The PDK used here is IHP SG13G2 with a modified .lib file: the timing, capacitance and power values were changed, while the .lef, .gds and wire RC files are unchanged. All results below are for the modified .lib, and differ from what the original PDK gives.

**src/rtl/lsq_index_queue.sv**
```systemverilog
// In-order queue of ROB indices for memory ops: accepts up to four packed {valid,idx} slots per
// cycle, compacts them in slot order, and presents the oldest index to the LSQ.
// Optional same-cycle bypass when empty: define LSQ_IDXQ_BYPASS_EN.
module lsq_index_queue #(
  parameter int DEPTH = 16,
  parameter int IDX_W = 7
) (
  input  logic                     clk,
  input  logic                     rst_n,
  input  logic [4*(IDX_W+1)-1:0]   idx_in,
  output logic                     idx_stall,
  input  logic                     flush,
  input  logic                     deq_ready,
  output logic                     deq_valid,
  output logic [IDX_W-1:0]         deq_idx,
  output logic [$clog2(DEPTH):0]   count,
  output logic                     full,
  output logic                     empty
);

  localparam int SW = IDX_W + 1;
  localparam int PW = $clog2(DEPTH);
  localparam int CW = PW + 1;

  logic [IDX_W-1:0] mem [DEPTH];
  logic [PW-1:0]    wr_ptr;
  logic [PW-1:0]    rd_ptr;

  logic [3:0]       slot_v;
  logic [IDX_W-1:0] slot_idx [4];
  logic [2:0]       slot_pos [4];
  logic [2:0]       n_valid;
  logic [CW-1:0]    free;

  logic             accept;
  logic             pop;
  logic             byp_valid;
  logic [IDX_W-1:0] byp_idx;
  logic             skip_first;
  logic [2:0]       n_wr;
  logic [3:0]       slot_we;
  logic [PW-1:0]    slot_addr [4];

  // Unpack slots and give each valid slot its compacted offset (number of valid slots below it).
  always_comb begin
    n_valid = '0;
    for (int k = 0; k < 4; k++) begin
      slot_v[k]   = idx_in[k*SW + IDX_W];
      slot_idx[k] = idx_in[k*SW +: IDX_W];
      slot_pos[k] = n_valid;
      n_valid     = n_valid + {2'b00, slot_v[k]};
    end
  end

  assign full  = (count == CW'(DEPTH));
  assign empty = (count == '0);

  // Space is judged on the registered count only; a pop in the same cycle gives no credit.
  assign free      = CW'(DEPTH) - count;
  assign idx_stall = (CW'(n_valid) > free) & ~flush;
  assign accept    = ~idx_stall & ~flush;

`ifdef LSQ_IDXQ_BYPASS_EN
  logic [IDX_W-1:0] first_idx;

  always_comb begin
    first_idx = '0;
    for (int k = 3; k >= 0; k--) begin
      if (slot_v[k]) first_idx = slot_idx[k];
    end
  end

  assign byp_valid = empty & (n_valid != 3'd0) & ~flush;
  assign byp_idx   = first_idx;
`else
  assign byp_valid = 1'b0;
  assign byp_idx   = '0;
`endif

  // Handshake: deq_valid/deq_idx are stable-per-cycle offers; an entry is consumed on any cycle
  // where deq_valid & deq_ready are both high (and flush is low). deq_idx is meaningless when
  // deq_valid is low; it is forced to zero then so reset shows a clean value.
  assign deq_valid  = ~empty | byp_valid;
  assign deq_idx    = byp_valid ? byp_idx : (empty ? '0 : mem[rd_ptr]);
  assign pop        = ~empty & deq_ready & ~flush;
  assign skip_first = byp_valid & deq_ready;
  assign n_wr       = n_valid - {2'b00, skip_first};

  // A bypassed-and-consumed first slot is not stored; the rest shift down by one entry.
  always_comb begin
    for (int k = 0; k < 4; k++) begin
      slot_we[k]   = accept & slot_v[k] & ~(skip_first & (slot_pos[k] == 3'd0));
      slot_addr[k] = wr_ptr + PW'(slot_pos[k]) - PW'(skip_first);
    end
  end

  always_ff @(posedge clk or negedge rst_n) begin
    if (!rst_n) begin
      wr_ptr <= '0;
      rd_ptr <= '0;
      count  <= '0;
    end else if (flush) begin
      wr_ptr <= '0;
      rd_ptr <= '0;
      count  <= '0;
    end else begin
      if (accept) wr_ptr <= wr_ptr + PW'(n_wr);
      if (pop)    rd_ptr <= rd_ptr + PW'(1);
      count <= count + (accept ? CW'(n_wr) : CW'(0)) - CW'(pop);
    end
  end

  // Storage needs no reset: every read is qualified by count.
  always_ff @(posedge clk) begin
    for (int k = 0; k < 4; k++) begin
      if (slot_we[k]) mem[slot_addr[k]] <= slot_idx[k];
    end
  end

endmodule
```
**config.mk**
```make
export PLATFORM = ihp-sg13g2
export DESIGN_NAME = lsq_index_queue
export DESIGN_NICKNAME = d
export VERILOG_FILES = /design/src/rtl/lsq_index_queue.sv
export SDC_FILE = /design/constraint.sdc
export NUM_CORES = 1
export LEC_CHECK = 0
export ABC_AREA = 0
export BUFFER_PORTS_ARGS = -buffer_cell sg13g2_buf_2
export CORE_MARGIN = 22
export CORE_UTILIZATION = 60
export DETAILED_ROUTE_END_ITERATION = 16
export GPL_TIMING_DRIVEN = 1
export HOLD_SLACK_MARGIN = 0.03
export LIB_FILES = /design/modified/sg13g2_stdcell_typ_1p20V_25C.lib
export PLACE_DENSITY = 0.79
export SETUP_SLACK_MARGIN = 0.4
export SYNTH_ARGS = -nofsm -noshare
export SYNTH_HDL_FRONTEND = slang
export SYNTH_SLANG_ARGS = --single-unit
```
**constraint.sdc**
```tcl
create_clock -name clk -period 7.7 [get_ports clk]
set_clock_uncertainty 0.05 [all_clocks]
set_input_delay 2.31 -clock clk [delete_from_list [all_inputs] [get_ports clk]]
set_output_delay 2.31 -clock clk [all_outputs]
set_load 0.02 [all_outputs]
```
**ihp-sg13g2_excerpts/config.mk**
```make
# Excerpt of ihp-sg13g2/config.mk
# The design's config.mk overrides what is set with ?=.
export DONT_USE_CELLS += \
sg13g2_lgcp_1 \
sg13g2_sighold \
sg13g2_slgcp_1 \
sg13g2_dfrbp_2
export IO_PLACER_V ?= Metal2
export IO_PLACER_H ?= Metal3
export CORE_MARGIN ?= 17.5
export PLACE_DENSITY ?= 0.65
export MIN_ROUTING_LAYER    ?= Metal2
export MAX_ROUTING_LAYER    ?= Metal5
```
**ihp-sg13g2_excerpts/tech.lef**
```lef
# Excerpt of ihp-sg13g2/lef/sg13g2_tech.lef
LAYER Metal2
  TYPE ROUTING ;
  DIRECTION VERTICAL ;
  PITCH 0.48 ;
  WIDTH 0.20 ;
END Metal2
LAYER Metal3
  TYPE ROUTING ;
  DIRECTION HORIZONTAL ;
  PITCH 0.42 ;
  WIDTH 0.20 ;
END Metal3
LAYER Metal4
  TYPE ROUTING ;
  DIRECTION VERTICAL ;
  PITCH 0.48 ;
  WIDTH 0.20 ;
END Metal4
LAYER Metal5
  TYPE ROUTING ;
  DIRECTION HORIZONTAL ;
  PITCH 0.42 ;
  WIDTH 0.20 ;
END Metal5
# Excerpt of ihp-sg13g2/lef/sg13g2_stdcell.lef
SITE CoreSite
  CLASS CORE ;
  SIZE 0.48 BY 3.78 ;
END CoreSite
```
**ihp-sg13g2_excerpts/setRC.tcl**
```tcl
# Excerpt of ihp-sg13g2/setRC.tcl
# kohm/um and pF/um, for estimates until the routed wires are extracted.
set_layer_rc -layer Metal2 -resistance 2.53519E-03 -capacitance 1.69121E-04
set_layer_rc -layer Metal3 -resistance 1.54329E-03 -capacitance 1.82832E-04
set_layer_rc -layer Metal4 -resistance 6.31424E-04 -capacitance 1.66454E-04
set_layer_rc -layer Metal5 -resistance 6.84051E-04 -capacitance 8.57431E-05
set_wire_rc -signal -resistance 2.07259E-03 -capacitance 1.73072E-04
set_wire_rc -clock -resistance 2.48603E-03 -capacitance 1.44812E-04
```
**ihp-sg13g2_excerpts/modified/cells.lib**
```liberty
/* Modified .lib (not the original IHP SG13G2 values) */
/* An excerpt, not the whole library; the values are the modified ones that the flow read. It holds,
   for a selection of cell families, the type with the most total area after synthesis (run 1). It
   also covers part of the worst setup path after synthesis (run 1). Delay tables are given for some
   arcs of that path, cut to the rows and columns near its slews and loads. Where several tables fit
   an arc's edges, the slowest sets its delay; tables that set no delay on this path are left out.
   The other tables are samples, cut to their first index points. Other cells, attributes and tables
   are omitted. */
/* /design/modified/sg13g2_stdcell_typ_1p20V_25C.lib (modified) */
library (sg13g2_stdcell_typ_1p20V_25C) {
  delay_model : table_lookup;
  capacitive_load_unit (1,pf);
  leakage_power_unit : "1pW";
  time_unit : "1ns";
  voltage_unit : "1V";
  nom_voltage : 1.2;
  power_lut_template (POWER_7x7ds1) {
    variable_1 : input_transition_time;
    variable_2 : total_output_net_capacitance;
  }
  lu_table_template (TIMING_DELAY_7x7ds1) {
    variable_1 : input_net_transition;
    variable_2 : total_output_net_capacitance;
  }
  power_lut_template (passive_POWER_7x1ds1) {
    variable_1 : input_transition_time;
  }
  cell (sg13g2_a21o_1) {
    area : 12.7008;
    pin (X) {
      direction : "output";
      function : "((A1*A2)+B1)";
      timing () {
        related_pin : "A2";
        timing_sense : positive_unate;
        timing_type : combinational;
        when : "!B1";
        cell_rise (TIMING_DELAY_7x7ds1) {
          index_1 ("0.0186, 0.0966, 0.174");
          index_2 ("0.001, 0.0234, 0.039");
          values ( \
            "0.160066, 0.293475, 0.376456", \
            "0.222852, 0.357063, 0.440037", \
            "0.268703, 0.404984, 0.488096" \
          );
        }
      }
    }
    pin (A1) {
      direction : "input";
      capacitance : 0.00312522;
      rise_capacitance : 0.00311648;
      fall_capacitance : 0.00313397;
    }
    pin (A2) {
      direction : "input";
      capacitance : 0.00322844;
      rise_capacitance : 0.0032791;
      fall_capacitance : 0.00317777;
    }
    pin (B1) {
      direction : "input";
      capacitance : 0.00302637;
      rise_capacitance : 0.00310035;
      fall_capacitance : 0.00295241;
    }
  }
  cell (sg13g2_a21oi_1) {
    area : 9.072;
    pin (Y) {
      direction : "output";
      function : "!((A1*A2)+B1)";
      timing () {
        related_pin : "A2";
        timing_sense : negative_unate;
        timing_type : combinational;
        cell_fall (TIMING_DELAY_7x7ds1) {
          index_1 ("0.0186, 0.0966, 0.174");
          index_2 ("0.001, 0.0234");
          values ( \
            "0.0826429, 0.261279", \
            "0.137073, 0.331852", \
            "0.172852, 0.392974" \
          );
        }
      }
    }
    pin (A1) {
      direction : "input";
      capacitance : 0.00346601;
      rise_capacitance : 0.00343381;
      fall_capacitance : 0.00349821;
    }
    pin (A2) {
      direction : "input";
      capacitance : 0.00350691;
      rise_capacitance : 0.00356019;
      fall_capacitance : 0.00345363;
    }
    pin (B1) {
      direction : "input";
      capacitance : 0.00331003;
      rise_capacitance : 0.00339112;
      fall_capacitance : 0.00322896;
    }
  }
  cell (sg13g2_a22oi_1) {
    area : 10.8486;
    cell_leakage_power : 120.813;
    pin (Y) {
      direction : "output";
      function : "!((A1*A2)+(B1*B2))";
      internal_power () {
        related_pin : "B2";
        rise_power (POWER_7x7ds1) {
          index_1 ("0.0186, 0.0966, 0.174");
          index_2 ("0.001, 0.0234, 0.039");
          values ( \
            "0.00290148, 0.00317546, 0.00316223", \
            "0.00260456, 0.00292192, 0.00298967", \
            "0.00266332, 0.00290016, 0.00289059" \
          );
        }
      }
    }
    pin (A1) {
      direction : "input";
      capacitance : 0.00356915;
      rise_capacitance : 0.00354266;
      fall_capacitance : 0.00359565;
    }
    pin (A2) {
      direction : "input";
      capacitance : 0.00356004;
      rise_capacitance : 0.00361912;
      fall_capacitance : 0.00350098;
    }
    pin (B1) {
      direction : "input";
      capacitance : 0.00349355;
      rise_capacitance : 0.00365131;
      fall_capacitance : 0.0033358;
    }
    pin (B2) {
      direction : "input";
      capacitance : 0.0034677;
      rise_capacitance : 0.00354061;
      fall_capacitance : 0.0033948;
    }
  }
  cell (sg13g2_and2_1) {
    area : 9.072;
    cell_leakage_power : 72.9333;
    pin (X) {
      direction : "output";
      function : "(A*B)";
      timing () {
        related_pin : "A";
        timing_sense : positive_unate;
        timing_type : combinational;
        cell_rise (TIMING_DELAY_7x7ds1) {
          index_1 ("0.0186, 0.0966");
          index_2 ("0.001, 0.0234");
          values ( \
            "0.0735902, 0.149941", \
            "0.109321, 0.186752" \
          );
        }
      }
    }
    pin (A) {
      direction : "input";
      capacitance : 0.00231373;
      rise_capacitance : 0.00231538;
      fall_capacitance : 0.00231207;
    }
    pin (B) {
      direction : "input";
      capacitance : 0.00230787;
      rise_capacitance : 0.00235644;
      fall_capacitance : 0.00225929;
    }
  }
  cell (sg13g2_buf_1) {
    area : 7.2576;
    cell_leakage_power : 57.3648;
    pin (X) {
      direction : "output";
      function : "A";
      timing () {
        related_pin : "A";
        timing_sense : positive_unate;
        timing_type : combinational;
        cell_fall (TIMING_DELAY_7x7ds1) {
          index_1 ("0.0186, 0.0966");
          index_2 ("0.0234, 0.039");
          values ( \
            "0.134864, 0.178468", \
            "0.17767, 0.221356" \
          );
        }
      }
    }
    pin (A) {
      direction : "input";
      capacitance : 0.00219549;
      rise_capacitance : 0.00222395;
      fall_capacitance : 0.00216703;
    }
  }
  cell (sg13g2_buf_2) {
    area : 9.072;
    pin (X) {
      direction : "output";
      function : "A";
      timing () {
        related_pin : "A";
        timing_sense : positive_unate;
        timing_type : combinational;
        cell_rise (TIMING_DELAY_7x7ds1) {
          index_1 ("0.0186, 0.0966");
          index_2 ("0.001, 0.0468");
          values ( \
            "0.0700854, 0.157753", \
            "0.116886, 0.205904" \
          );
        }
      }
    }
    pin (A) {
      direction : "input";
      capacitance : 0.00254068;
      rise_capacitance : 0.00258311;
      fall_capacitance : 0.00249825;
    }
  }
  cell (sg13g2_dfrbpq_1) {
    area : 48.9888;
    cell_leakage_power : 265.468;
    pin (Q) {
      direction : "output";
      function : "IQ";
      timing () {
        related_pin : "CLK";
        timing_sense : non_unate;
        timing_type : rising_edge;
        cell_rise (TIMING_DELAY_7x7ds1) {
          index_1 ("0.0186, 0.0966");
          index_2 ("0.001, 0.0234, 0.039");
          values ( \
            "0.200079, 0.283592, 0.339036", \
            "0.24817, 0.332419, 0.388012" \
          );
        }
      }
    }
    pin (CLK) {
      direction : "input";
      capacitance : 0.00216035;
      rise_capacitance : 0.00231609;
      fall_capacitance : 0.00197865;
      internal_power () {
        rise_power (passive_POWER_7x1ds1) {
          index_1 ("0.0186, 0.0966, 0.174");
          values ( \
            "0.0117096, 0.0113001, 0.0113281" \
          );
        }
      }
    }
    pin (D) {
      direction : "input";
      capacitance : 0.0011073;
      rise_capacitance : 0.00109943;
      fall_capacitance : 0.00111518;
    }
    pin (RESET_B) {
      direction : "input";
      capacitance : 0.00396759;
      rise_capacitance : 0.00397534;
      fall_capacitance : 0.00396114;
    }
    ff (IQ,IQN) {
      clear : "RESET_B'";
      clocked_on : "CLK";
      next_state : "D";
    }
  }
  cell (sg13g2_inv_1) {
    area : 5.4432;
    cell_leakage_power : 35.2818;
    pin (Y) {
      direction : "output";
      function : "!(A)";
      timing () {
        related_pin : "A";
        timing_sense : negative_unate;
        timing_type : combinational;
        cell_rise (TIMING_DELAY_7x7ds1) {
          index_1 ("0.0186, 0.0966");
          index_2 ("0.001, 0.0234");
          values ( \
            "0.0255002, 0.105272", \
            "0.0493934, 0.15795" \
          );
        }
      }
    }
    pin (A) {
      direction : "input";
      capacitance : 0.00324022;
      rise_capacitance : 0.0032987;
      fall_capacitance : 0.00318175;
    }
  }
  cell (sg13g2_mux2_1) {
    area : 18.144;
    cell_leakage_power : 162.584;
    pin (X) {
      direction : "output";
      function : "(!S*A0)+(S*A1)";
      timing () {
        related_pin : "A0";
        timing_sense : positive_unate;
        timing_type : combinational;
        cell_rise (TIMING_DELAY_7x7ds1) {
          index_1 ("0.0186, 0.0966, 0.174");
          index_2 ("0.001, 0.0234, 0.039");
          values ( \
            "0.143861, 0.272455, 0.353285", \
            "0.208528, 0.337729, 0.418735", \
            "0.252534, 0.383361, 0.464627" \
          );
        }
      }
      internal_power () {
        related_pin : "S";
        rise_power (POWER_7x7ds1) {
          index_1 ("0.0186, 0.0966, 0.174");
          index_2 ("0.001, 0.0234");
          values ( \
            "0.00580913, 0.00605272", \
            "0.00575068, 0.00598191", \
            "0.00573071, 0.00591663" \
          );
        }
      }
    }
    pin (A0) {
      direction : "input";
      capacitance : 0.00319763;
      rise_capacitance : 0.00324646;
      fall_capacitance : 0.00314879;
    }
    pin (A1) {
      direction : "input";
      capacitance : 0.0033173;
      rise_capacitance : 0.00336594;
      fall_capacitance : 0.00326867;
    }
    pin (S) {
      direction : "input";
      capacitance : 0.00580786;
      rise_capacitance : 0.00586108;
      fall_capacitance : 0.00575463;
    }
  }
  cell (sg13g2_nand2_1) {
    area : 7.2576;
    cell_leakage_power : 39.8103;
    pin (Y) {
      direction : "output";
      function : "!(A*B)";
      timing () {
        related_pin : "A";
        timing_sense : negative_unate;
        timing_type : combinational;
        cell_rise (TIMING_DELAY_7x7ds1) {
          index_1 ("0.0186, 0.0966");
          index_2 ("0.001, 0.0234");
          values ( \
            "0.0308965, 0.11813", \
            "0.0594396, 0.176138" \
          );
        }
      }
    }
    pin (A) {
      direction : "input";
      capacitance : 0.00219331;
      rise_capacitance : 0.00222501;
      fall_capacitance : 0.00216161;
    }
    pin (B) {
      direction : "input";
      capacitance : 0.00226337;
      rise_capacitance : 0.00235298;
      fall_capacitance : 0.00217375;
    }
  }
  cell (sg13g2_nor2_1) {
    area : 7.2576;
    cell_leakage_power : 75.4604;
    pin (Y) {
      direction : "output";
      function : "!(A+B)";
      timing () {
        related_pin : "B";
        timing_sense : negative_unate;
        timing_type : combinational;
        cell_rise (TIMING_DELAY_7x7ds1) {
          index_1 ("0.0966, 0.174, 0.3294");
          index_2 ("0.0234, 0.039");
          values ( \
            "0.327133, 0.472343", \
            "0.380683, 0.527966", \
            "0.474734, 0.637244" \
          );
        }
      }
    }
    pin (A) {
      direction : "input";
      capacitance : 0.003588;
      rise_capacitance : 0.00355437;
      fall_capacitance : 0.00362163;
    }
    pin (B) {
      direction : "input";
      capacitance : 0.00344449;
      rise_capacitance : 0.00353147;
      fall_capacitance : 0.0033575;
    }
  }
  cell (sg13g2_o21ai_1) {
    area : 9.072;
    cell_leakage_power : 53.1888;
    pin (Y) {
      direction : "output";
      function : "!((A1+A2)*B1)";
      timing () {
        related_pin : "A1";
        timing_sense : negative_unate;
        timing_type : combinational;
        cell_rise (TIMING_DELAY_7x7ds1) {
          index_1 ("0.0186, 0.0966, 0.174");
          index_2 ("0.001, 0.0234");
          values ( \
            "0.0755309, 0.252699", \
            "0.107744, 0.289316", \
            "0.128689, 0.320654" \
          );
        }
      }
    }
    pin (A1) {
      direction : "input";
      capacitance : 0.00364127;
      rise_capacitance : 0.00374131;
      fall_capacitance : 0.00354123;
    }
    pin (A2) {
      direction : "input";
      capacitance : 0.00360785;
      rise_capacitance : 0.00380974;
      fall_capacitance : 0.00340595;
    }
    pin (B1) {
      direction : "input";
      capacitance : 0.0034664;
      rise_capacitance : 0.00356359;
      fall_capacitance : 0.00336921;
    }
  }
  cell (sg13g2_or3_1) {
    area : 12.7008;
    cell_leakage_power : 106.073;
    pin (X) {
      direction : "output";
      function : "(A+B+C)";
      timing () {
        related_pin : "A";
        timing_sense : positive_unate;
        timing_type : combinational;
        cell_rise (TIMING_DELAY_7x7ds1) {
          index_1 ("0.0186, 0.0966, 0.174");
          index_2 ("0.001, 0.0234, 0.039");
          values ( \
            "0.118784, 0.243242, 0.323669", \
            "0.194013, 0.319198, 0.39955", \
            "0.24516, 0.372353, 0.452636" \
          );
        }
      }
    }
    pin (A) {
      direction : "input";
      capacitance : 0.002698;
      rise_capacitance : 0.002709;
      fall_capacitance : 0.00268701;
    }
    pin (B) {
      direction : "input";
      capacitance : 0.00262874;
      rise_capacitance : 0.00266696;
      fall_capacitance : 0.00259052;
    }
    pin (C) {
      direction : "input";
      capacitance : 0.0024992;
      rise_capacitance : 0.00259937;
      fall_capacitance : 0.00239905;
    }
  }
  cell (sg13g2_tiehi) {
    area : 7.2576;
    cell_leakage_power : 34.259;
    pin (L_HI) {
      direction : "output";
      function : "1";
    }
  }
  cell (sg13g2_xnor2_1) {
    area : 14.5152;
    cell_leakage_power : 165.552;
    pin (Y) {
      direction : "output";
      function : "!(A^B)";
      timing () {
        related_pin : "A";
        timing_sense : non_unate;
        timing_type : combinational;
        cell_rise (TIMING_DELAY_7x7ds1) {
          index_1 ("0.0186, 0.0966");
          index_2 ("0.001, 0.0234, 0.039");
          values ( \
            "0.0968251, 0.331819, 0.491898", \
            "0.145849, 0.389078, 0.549805" \
          );
        }
      }
    }
    pin (A) {
      direction : "input";
      capacitance : 0.00455365;
      rise_capacitance : 0.00458053;
      fall_capacitance : 0.00452677;
    }
    pin (B) {
      direction : "input";
      capacitance : 0.00412153;
      rise_capacitance : 0.00413878;
      fall_capacitance : 0.00410428;
    }
  }
}
```
# results with the modified .lib
## Word level (Yosys, flattened, before mapping)

Memories as Yosys holds them, arrays and structs flattened.
Index checks and enable logic that the tools add are counted.

- Equal/unequal tests: 1
- Bitwise operators: 11
- Reductions and logical operators: 3
- $lt $le $gt $ge: 1
- Multiplexer cells: 15
- Add/sub/neg operators: 11

Operator list:

| cell | number |
|---|---|
| two-way mux 4 bit | 4 |
| adder 4 x 3 -> 4 bit | 2 |
| bitwise AND 1 bit | 8 |
| two-way mux 1 bit | 8 |
| two-way mux 7 bit | 1 |
| adder 5 x 3 -> 5 bit | 1 |
| == test 5 bit (second input constant) | 1 |
| greater-than comparator 3 x 5 -> 1 bit | 1 |
| zero test 5 bit | 1 |
| two-way mux 5 bit | 1 |
| subtractor 5 x 1 -> 5 bit | 1 |
| subtractor 5 bit (first input constant) | 1 |
| adder 4 x 1 -> 4 bit | 1 |
| adder 4 x 1 -> 4 bit (second input constant) | 1 |
| adder 4 x 2 -> 4 bit | 1 |
| nonzero test 2 bit | 2 |
| adder 2 x 1 -> 3 bit | 1 |
| adder 3 x 1 -> 3 bit | 1 |
| two-way mux 3 bit | 1 |
| inverter 1 bit | 3 |
| adder 1 x 1 -> 2 bit | 1 |

- Memory bits (writable): 112
- Bits in registers: 13
- Logic and storage cells: 46
- Memories kept: 1
- Input port bits: 36

Memories:

| memory | words | bits a word | read ports | clocked after memory_dff | wr ports | RTL line | text |
|---|---|---|---|---|---|---|---|
| mem | 16 | 7 | 1 | 0 | 4 | 25 | `logic [IDX_W-1:0] mem [DEPTH];` |

## Logic depth before layout (Yosys ltp)

Gate-level depths: netlist (run 1).

- Word-level depth: 11
- Depth in mapped cells: 14

## Least setup slack after synthesis (run 1)

No wires, ideal clock.

- Path type: in2out
- Start: in idx_in[31]
- End: out idx_stall
- Stages: 6
- Slack: 1.582 ns
- Arrival: 3.758 ns
- Path buffers: 2
- Cell sequence: buf_2 -> a21o_1 -> a21oi_1 -> a21o_1 -> buf_1 -> nor2_1

- Cells in the longest elaborated chain, start to end: 3

RTL lines:

| what | RTL line | text |
|---|---|---|
| start, declared | 10 | `input logic [4*(IDX_W+1)-1:0] idx_in,` |
| adder 3 x 1 -> 3 bit | 51 | `n_valid = n_valid + {2'b00, slot_v[k]};` |
| greater-than comparator 3 x 5 -> 1 bit | 60 | `assign idx_stall = (CW'(n_valid) > free) & ~flush;` |
| bitwise AND 1 bit | 60 |  |
| end, declared | 11 | `output logic idx_stall,` |

No other way between the ends.

## Worst setup path after layout (run 1)

- Start: in idx_in[23]
- End: out idx_stall

- Cells in the longest elaborated chain, start to end: 4

RTL lines:

| what | RTL line |
|---|---|
| adder 2 x 1 -> 3 bit | 51 |
| adder 3 x 1 -> 3 bit | 51 |
| greater-than comparator 3 x 5 -> 1 bit | 60 |
| bitwise AND 1 bit | 60 |

No other way between the ends.

## The excerpt's cells in the synthesized netlist (run 1)

Instances and area:

| cell type | number | area of all instances (µm²) |
|---|---|---|
| dfrbpq_1 | 125 | 6123.6 |
| mux2_1 | 191 | 3465.5 |
| a22oi_1 | 91 | 987.2 |
| a21oi_1 | 107 | 970.7 |
| buf_1 | 116 | 841.9 |
| o21ai_1 | 80 | 725.8 |
| nand2_1 | 68 | 493.5 |
| inv_1 | 77 | 419.1 |
| nor2_1 | 54 | 391.9 |
| buf_2 | 34 | 308.4 |
| and2_1 | 21 | 190.5 |
| xnor2_1 | 12 | 174.2 |
| a21o_1 | 10 | 127.0 |
| or3_1 | 6 | 76.2 |
| tiehi | 1 | 7.3 |
| other types (23) | 282 | 4329.2 |
| total | 1275 | 19632.0 |

## Slew, load and delay along the worst setup path after synthesis (run 1)

No wires, ideal clock.

- Path type: in2out
- Arrival at the input port: 2.3100 ns

Arc by arc:

| cell type | pins | edges | slew at the input (ns) | fanout | load (pF) | cell delay (ns) |
|---|---|---|---|---|---|---|
| buf_2 | A to X | rise to rise | 0.0000 | 10 | 0.0281 | 0.1106 |
| a21o_1 | A2 to X | rise to rise | 0.0841 | 3 | 0.0095 | 0.2635 |
| a21oi_1 | A2 to Y | rise to fall | 0.1016 | 1 | 0.0030 | 0.1565 |
| a21o_1 | B1 to X | fall to fall | 0.0914 | 2 | 0.0056 | 0.2526 |
| buf_1 | A to X | fall to fall | 0.0678 | 10 | 0.0332 | 0.1892 |
| nor2_1 | B to Y | fall to rise | 0.1366 | 6 | 0.0362 | 0.4752 |

- Arrival: 3.7576 ns
- Required time: 5.3400 ns
- Slack: 1.5824 ns

# results with the modified .lib
==> results of run 1 <==
## area by class of cell
type                    instances  area [µm²]  area share, %
repair buffers                177        1380           6.28
inverters                      78         426           1.95
flip-flops and latches        125        6120           27.9
multi-input cells             905       11700           53.2
tie cells                     112         813           3.71
clock buffers                  52        1530           6.96
## power breakdown
part	switching, mW	internal [mW]	total (mW)
Sequential	0.140	1.32	1.46
Clock	0.238	0.484	0.723
Combinational	0.588	0.366	0.954
Total	0.966	2.17	3.14
## worst register-to-register path: cells and delay by family, from the launching register on
| family | cells | stage delay [ns] |
|---|---|---|
| DFF | 1 | 0.23 |
| AOI/OAI and AO/OA | 2 | 0.64 |
| buffers and inverters | 2 | 0.47 |
| muxes | 3 | 1.22 |
| and+or+nand+nor | 3 | 2.14 |
## placed cells by master (no fill, tap or decap), types with 29 or more instances in the layout
cell type,count
mux4_1,33
inv_1,77
tiehi,112
nand3_1,29
nand2_1,68
o21ai_1,80
buf_1,129
buf_8,33
mux2_1,191
nor2_1,54
a22oi_1,91
nand2b_1,31
a221oi_1,41
buf_2,51
dfrbpq_1,125
a21oi_1,107
## how the worst max path moves through the flow
stage	slack (ns)	start	cells after the start	to
final	1.09	idx_in[23]	7	idx_stall
after global placement	1.23	flush	6	idx_stall
after floorplan	1.58	idx_in[31]	6	idx_stall
after detailed placement	1.16	idx_in[23]	7	idx_stall
after CTS	1.14	idx_in[23]	7	idx_stall
after global routing	0.91	idx_in[23]	7	idx_stall
## routing by layer
metal | vias up | track usage, % | part of all wire, % | routed length, µm
Metal1 | 4987 | - | - | -
Metal2 | 5077 | 32.4 | 43 | 23000
Metal3 | 797 | 22.0 | 44 | 23400
Metal4 | 88 | 2.50 | 12 | 6570
Metal5 | - | 0.355 | 1.5 | 824
## sequential cells by signal, summed over array words and instances, names as in the netlist
signal  flops
mem       112
count       5
rd_ptr      4
wr_ptr      4
## logic make-up (layout without fill, tap and decap cells)
kind of cell	Yosys count	count (layout)	synth area share, %
DFF	125	125	31.2
muxes	224	224	24.1
other	1	112	0.0370
buffers and inverters	244	307	9.45
xor gates and xnor gates	19	19	1.40
AOI/OAI and AO/OA	332	332	17.6
and+or+nand+nor	330	330	16.3
==> flow_metrics.py, run 1 <==
metrics = {
    "detailed_routing": {
        "ant_nets": 0,
        "drc": 0,
        "vias_per_cell": 7.56,
        "num_vias": 10949,
        "wirelength_mm": 53.8,
        "avgRoutedWirePerCell_um": 37.1,
        "first_pass_iters": 5,
        "first_iter_violations": 1162,
    },
    "setup_path": {
        "crit_path_end_kind": "output port",
        "ff2ff_setup_slack_ns": 2.78,
        "path_cells": "buf_2 -> buf_1 -> a21o_1 -> a21oi_1 -> a21o_1 -> nor2_1 -> buf_2",
        "critPathBufInv": 3,
        "r2r-end": "mem[10][3]",
        "critPathMaxStageDelay_ns": 0.46,
        "path_delay_family": "compound AO/OA/AOI/OAI gates",
        "start_kind": "input pin",
        "cp_max_fo": 8,
        "critical_path_class": "in -> out",
        "worstPathArrival_ns": 4.25,
        "worstPathRequired_ns": 5.34,
        "reg2reg_from": "count[1]",
        "slowest_stage": "nor2_1",
        "r2r_cells": 10,
    },
    "placed_design": {
        "dp_hpwl_mm": 40.6,
        "pre_cts_ws_ns": 1.16,
        "place_area_um2": 20400,
        "placedCellCount": 1397,
        "io_buffers": 51,
        "gp_congestion": 0.627,
    },
    "timing": {
        "max-slew-margin-rel_pct": 44.7,
        "setup_viol": 0,
        "max_freq_ghz": 0.151,
        "finalSetupTns_ns": 0,
        "setup_ws_ns": 1.09,
        "slew_viol_final": 0,
        "drv_fanout": 1,
        "hold_viol": 0,
        "fin_crit_ns": 6.61,
        "period_share_pct": 85.9,
        "tightestPinTransition_ns": 1.39,
        "rsz0062_at_grt": "false",
        "whs_ns": 0.333,
    },
    "floorplan": {
        "start_util_pct": 61.2,
        "die_y_um": 225,
        "core_um2": 32100,
        "die_area_um2": 50600,
        "row_count": 47,
        "nWellTaps": 0,
        "fp.dieW_um": 225,
        "num_io_pins": 52,
    },
    "power_and_ir_drop": {
        "powerDensity_nw_per_um2": 143,
        "peakVddDrop_mv": 5.59,
        "p_leak_nw": 463,
        "p_total_mw": 3.14,
    },
    "cts": {
        "numClockSinks": 125,
        "cts_tree": "built",
        "cts_setup_buffers": 0,
        "cts.path.max_buffers": 3,
        "numCtsBuffers": 49,
        "cts_root_buf": "buf_8",
        "cts_hold_buf": 0,
        "htree_levels": 5,
        "post_cts_resized": 0,
        "clkLatencyLatePin_ns": 0.48,
        "clk_pin_slew_ns": 0.03,
    },
    "logic_synthesis": {
        "syn_area_um2": 19600,
        "synth.most_common_cell": "mux2_1",
        "synth_cell_type_count": 38,
        "ys_warn_count": 1,
        "synth_area_leader_cell": "dfrbpq_1",
        "synth.avg_cell_area_um2": 15.4,
        "synth_top_area_share_pct": 31.2,
        "ys_ff_latch": 125,
        "synth_area_leaders": "dfrbpq_1, mux2_1, mux4_1",
        "synth_commonest_cells": "mux2_1, dfrbpq_1, buf_1, a21oi_1, a22oi_1",
        "syn_inst": 1275,
        "synth_seq_area_share_pct": 31.2,
        "synth-main-ff-cell": "dfrbpq_1",
    },
    "global_routing": {
        "grt_antenna_before_repair": 0,
        "track_usage_pct": 14.0,
        "gr-total-overflow": 0,
        "grt_pass1_vias": 10538,
        "grt_max_degree": 17,
        "grt_pass1_wl_mm": 79.4,
    },
    "finish": {
        "num_antenna_cells": 0,
        "drive_gt1_share_pct": 9.18,
        "final_nets": 1484,
        "syn2layout_area_growth_pct": 11.6,
        "nFillCells": 1550,
        "post-route-cell-area_um2": 21900,
        "finish.utilization_pct": 68.4,
        "fin_cells": 1449,
    },
    "min_path": {
        "hold-path-cell-count": 2,
        "hp-class": "reg -> reg",
        "hold_path_end": "mem[8][2]",
        "hp-start": "mem[8][2]",
    },
    "status": {
        "status": "complete, but fails checks",
        "violations": "fanout limit",
    },
    "flow_run": {
        "cap_violations": 0,
    },
}
Note: power is estimated with default switching activity, not from simulation.
==> run 2: changes to the inputs <==
--- a/config.mk
+++ b/config.mk
@@ -6,14 +6,14 @@
 export NUM_CORES = 1
 export LEC_CHECK = 0
 export ABC_AREA = 0
-export BUFFER_PORTS_ARGS = -buffer_cell sg13g2_buf_2
 export CORE_MARGIN = 22
 export CORE_UTILIZATION = 60
 export DETAILED_ROUTE_END_ITERATION = 16
+export DONT_BUFFER_PORTS = 1
 export GPL_TIMING_DRIVEN = 1
 export HOLD_SLACK_MARGIN = 0.03
 export LIB_FILES = /design/modified/sg13g2_stdcell_typ_1p20V_25C.lib
-export PLACE_DENSITY = 0.79
+export PLACE_DENSITY = 0.77
 export SETUP_SLACK_MARGIN = 0.4
 export SYNTH_ARGS = -nofsm -noshare
 export SYNTH_HDL_FRONTEND = slang
# results with the modified .lib
==> flow_metrics.py, run 2 (synthesized netlist as in run 1, its figures left out) <==
metrics = {
    "floorplan": {
        "die_y_um": 225,
        "start_util_pct": 61.2,
        "num_io_pins": 52,
        "core_um2": 32100,
        "nWellTaps": 0,
        "fp.dieW_um": 225,
        "die_area_um2": 50600,
        "row_count": 47,
    },
    "timing": {
        "finalSetupTns_ns": 0,
        "whs_ns": 0.332,
        "max-slew-margin-rel_pct": 40.3,
        "setup_viol": 0,
        "rsz0062_at_grt": "false",
        "hold_viol": 0,
        "max_freq_ghz": 0.157,
        "fin_crit_ns": 6.38,
        "period_share_pct": 82.8,
        "drv_fanout": 1,
        "tightestPinTransition_ns": 1.50,
        "slew_viol_final": 0,
    },
    "cts": {
        "cts_root_buf": "buf_8",
        "post_cts_resized": 0,
        "numClockSinks": 125,
        "htree_levels": 5,
        "clk_pin_slew_ns": 0.03,
        "cts_tree": "built",
        "cts_setup_buffers": 0,
        "numCtsBuffers": 49,
        "cts.path.max_buffers": 3,
        "clkLatencyLatePin_ns": 0.47,
        "cts_hold_buf": 0,
    },
    "setup_path": {
        "crit_path_end_kind": "register",
        "critical_path_class": "in -> reg",
        "start_kind": "input pin",
        "worstPathRequired_ns": 7.91,
        "cp_max_fo": 21,
        "worstPathArrival_ns": 6.59,
    },
    "power_and_ir_drop": {
        "p_leak_nw": 493,
        "p_total_mw": 3.09,
        "comb_power_share_pct": 28.9,
        "p_int_mw": 2.15,
        "switching_share_pct": 30.5,
        "pwr-share-clk_pct": 23.7,
        "peakVddDrop_mv": 3.43,
        "p_sw_mw": 0.944,
        "p_seq_share_pct": 47.4,
        "powerDensity_nw_per_um2": 146,
    },
    "min_path": {
        "hp-class": "reg -> reg",
    },
    "flow_run": {
        "cap_violations": 0,
    },
    "finish": {
        "num_antenna_cells": 0,
        "syn2layout_area_growth_pct": 7.54,
        "drive_gt1_share_pct": 6.30,
        "layout_common_cells": "mux2_1, dfrbpq_1, tiehi, a21oi_1, a22oi_1",
        "largest_reg_flops": 112,
        "finish.utilization_pct": 65.9,
        "final_nets": 1385,
        "final_common_cell": "mux2_1",
    },
    "detailed_routing": {
        "ant_nets": 0,
        "vias_per_cell": 7.96,
        "first_iter_violations": 1170,
        "first_pass_iters": 5,
        "wirelength_mm": 56.1,
        "avgRoutedWirePerCell_um": 41.6,
        "drc": 0,
        "num_vias": 10746,
    },
    "global_routing": {
        "grt_pass1_wl_mm": 80.5,
        "grt_max_degree": 33,
        "track_usage_pct": 14.4,
        "grt_antenna_before_repair": 0,
        "gr-total-overflow": 0,
        "grt_pass1_vias": 10168,
    },
    "placed_design": {
        "dp_hpwl_mm": 40.6,
        "gp_congestion": 0.639,
        "io_buffers": 0,
    },
    "status": {
        "status": "complete, but fails checks",
        "violations": "fanout limit",
    },
}
run 2: changes by cell type in the layout (fill, tap and decap cells not counted), sizes merged:
| cell | before | now |
|---|---|---|
| buf | 229 | 130 |
run 2: layout make-up:
| class | count | area (µm²) |
|---|---|---|
| multi-input cells | 905 | 11700 |
| fillers | 1548 | 10900 |
| flip-flops and latches | 125 | 6120 |
| clock buffers | 52 | 1530 |
| tie cells | 112 | 813 |
| repair buffers | 78 | 577 |
| inverters | 78 | 426 |
run 2: worst max-delay path, cell delays in order:
cell,delay [ns]
nor2b_1,0.08
a221oi_1,0.25
nor4_2,0.60
o21ai_1,0.47
buf_1,0.30
buf_2,0.22
buf_1,0.20
nor4_2,0.79
nor3_2,0.60
buf_1,0.30
a21oi_1,0.25
a22oi_1,0.21
run 2: per-stage QoR:
step	setup WS [ns]	cells	cell area, µm²
floorplan	1.58	1386	20400
global placement	1.30	1298	19600
detailed placement	1.10	1298	19600
CTS	1.52	1350	21100
global route	1.12	1350	21100
finish	1.32	1350	21100
run 2: worst paths after layout:
check / cells after the start / start / to / slack, ns
setup / recovery: 12 / idx_in[7] / mem[14][0] / 1.32
hold / removal: 2 / mem[2][0] / mem[2][0] / 0.33
setup reg to reg: 12 / count[0] / mem[14][0] / 2.37
hold reg to reg: 2 / mem[2][0] / mem[2][0] / 0.33
max in group asynchronous: 0 / rst_n / rd_ptr[3] / 5.66
min in group asynchronous: 0 / rst_n / wr_ptr[0] / 1.91
run 2: layer usage:
metal | vias up | track usage (%) | routed length [µm]
Metal5 | - | 0.498 | 1150
Metal2 | 4960 | 32.6 | 22900
Metal1 | 4785 | - | -
Metal4 | 85 | 3.26 | 7980
Metal3 | 916 | 22.7 | 24000
run 2: power by group through the flow:
| stage | Combinational (mW) | Clock, mW | Sequential, mW |
|---|---|---|---|
| floorplan | 0.692 | 0 | 1.40 |
| global placement | 0.844 | 0 | 1.46 |
| detailed placement | 0.863 | 0 | 1.47 |
| CTS | 0.872 | 0.723 | 1.46 |
| global route | 0.965 | 0.759 | 1.49 |
| finish | 0.894 | 0.732 | 1.47 |
==> run 3: changes to the inputs <==
--- a/config.mk
+++ b/config.mk
@@ -7,13 +7,13 @@
 export LEC_CHECK = 0
 export ABC_AREA = 0
 export CORE_MARGIN = 22
-export CORE_UTILIZATION = 60
+export CORE_UTILIZATION = 59
 export DETAILED_ROUTE_END_ITERATION = 16
 export DONT_BUFFER_PORTS = 1
 export GPL_TIMING_DRIVEN = 1
 export HOLD_SLACK_MARGIN = 0.03
 export LIB_FILES = /design/modified/sg13g2_stdcell_typ_1p20V_25C.lib
-export PLACE_DENSITY = 0.77
+export PLACE_DENSITY = 0.79
 export SETUP_SLACK_MARGIN = 0.4
 export SYNTH_ARGS = -nofsm -noshare
 export SYNTH_HDL_FRONTEND = slang
==> constraint.sdc (replaced) <==
create_clock -name clk -period 5.3 [get_ports clk]
set_clock_uncertainty 0.05 [all_clocks]
set_input_delay 1.59 -clock clk [delete_from_list [all_inputs] [get_ports clk]]
set_output_delay 1.59 -clock clk [all_outputs]
set_load 0.02 [all_outputs]
# results with the modified .lib
==> flow_metrics.py, run 3 (synthesized netlist as in run 1, its figures left out) <==
metrics = {
    "cts": {
        "cts_setup_buffers": 0,
        "cts_root_buf": "buf_8",
        "cts_hold_buf": 0,
        "numClockSinks": 125,
        "cts.path.max_buffers": 3,
        "clk_pin_slew_ns": 0.03,
        "post_cts_resized": 0,
        "cts_tree": "built",
        "htree_levels": 5,
        "numCtsBuffers": 49,
        "clkLatencyLatePin_ns": 0.48,
    },
    "global_routing": {
        "grt_pass1_wl_mm": 78.3,
        "track_usage_pct": 13.8,
        "grt_pass1_vias": 10074,
        "grt_max_degree": 33,
        "grt_antenna_before_repair": 0,
        "gr-total-overflow": 0,
    },
    "setup_path": {
        "ff2ff_setup_slack_ns": 0.76,
        "path_cells": "a21o_1 -> a21oi_1 -> a21o_1 -> buf_1 -> nor2_1",
        "critical_path_class": "in -> out",
        "cpMostUsedCell": "a21o_1",
        "slowest_stage": "a21o_1",
        "crit_path_end_kind": "output port",
        "crit_start": "idx_in[31]",
        "start_kind": "input pin",
        "worstPathArrival_ns": 3.05,
        "reg2reg_from": "count[1]",
        "r2r_cells": 12,
        "cp_max_fo": 12,
        "worstPathRequired_ns": 3.66,
        "r2r-end": "mem[15][5]",
        "endpoint": "idx_stall",
        "critPathMaxStageDelay_ns": 0.43,
    },
    "detailed_routing": {
        "ant_nets": 0,
        "metal2_length_mm": 22.7,
        "first_iter_violations": 1116,
        "wl_metal3_mm": 23.6,
        "wl_metal4_mm": 6.58,
        "num_vias": 10834,
        "drc": 0,
        "first_pass_iters": 5,
        "avgRoutedWirePerCell_um": 38.6,
        "wirelength_mm": 53.6,
        "vias_per_cell": 7.80,
    },
    "power_and_ir_drop": {
        "p_total_mw": 4.48,
        "powerDensity_nw_per_um2": 209,
        "peakVddDrop_mv": 3.69,
        "p_leak_nw": 518,
    },
    "placed_design": {
        "dp_hpwl_mm": 39.8,
        "io_buffers": 0,
        "gp_congestion": 0.638,
        "place_area_um2": 19900,
    },
    "status": {
        "violations": "fanout limit",
        "status": "complete, but fails checks",
    },
    "flow_run": {
        "cap_violations": 0,
    },
    "finish": {
        "post-route-cell-area_um2": 21400,
        "finish.utilization_pct": 64.8,
        "final_common_cell": "mux2_1",
        "syn2layout_area_growth_pct": 9.00,
        "largest_reg_flops": 112,
        "final_nets": 1424,
        "drive_gt1_share_pct": 6.26,
        "layout_common_cells": "mux2_1, dfrbpq_1, buf_1, tiehi, a21oi_1",
        "num_antenna_cells": 0,
    },
    "timing": {
        "drv_fanout": 1,
        "hold_viol": 0,
        "period_share_pct": 88.5,
        "tightestPinTransition_ns": 1.03,
        "finalSetupTns_ns": 0,
        "rsz0062_at_grt": "false",
        "max-slew-margin-rel_pct": 59.0,
        "fin_crit_ns": 4.69,
        "max_freq_ghz": 0.213,
        "whs_ns": 0.335,
        "setup_viol": 0,
        "slew_viol_final": 0,
    },
    "floorplan": {
        "die_y_um": 226,
        "core_um2": 33000,
        "start_util_pct": 59.5,
        "nWellTaps": 0,
        "fp.dieW_um": 226,
        "row_count": 48,
        "die_area_um2": 51300,
        "num_io_pins": 52,
    },
    "min_path": {
        "hp-class": "reg -> reg",
    },
}
[run 3: changes by cell type in the layout (fill, tap and decap cells not counted), sizes merged]
cell and delta:
buf +39
[run 3: power breakdown]
part	switching, mW	total [mW]	internal [mW]
clock network	0.352	1.06	0.704
registers	0.214	2.13	1.92
logic	0.785	1.29	0.501
total	1.35	4.48	3.13
[run 3: worst max-delay path, delay by kind of cell]
kind / cells / cell delay [ns]
simple gates: 1 / 0.43
compound gates: 3 / 0.84
buf+inv: 1 / 0.20
[run 3: final cells by class]
cell class	instances	area, µm²
Multi-Input combinational cell	905	11700
Fill cell	1620	11600
Clock buffer	52	1530
Timing Repair Buffer	117	864
Tie cell	112	813
Inverter	78	426
Sequential cell	125	6120
[run 3: worst min-delay path by stage]
stage | startpoint | endpoint | slack [ns] | cells past startpoint
2_1_floorplan | mem[2][4] | mem[2][4] | 0.29 | 2
3_3_place_gp | mem[2][0] | mem[2][0] | 0.31 | 2
3_5_place_dp | mem[2][0] | mem[2][0] | 0.32 | 2
4_1_cts | mem[2][0] | mem[2][0] | 0.33 | 2
5_1_grt | mem[2][0] | mem[2][0] | 0.35 | 2
6_report | mem[2][0] | mem[2][0] | 0.34 | 2
[run 3: through the flow]
step / cells / worst slack [ns]
floorplan: 1386 / 0.622
global placement: 1337 / 0.428
detailed placement: 1337 / 0.290
CTS: 1389 / 0.602
global route: 1389 / 0.467
finish: 1389 / 0.609
[run 3: metal layers]
| metal | share of wire (%) | global-route usage (%) |
|---|---|---|
| Metal2 | 42 | 32.3 |
| Metal3 | 44 | 21.7 |
| Metal4 | 12 | 1.94 |
| Metal5 | 1.4 | 0.333 |
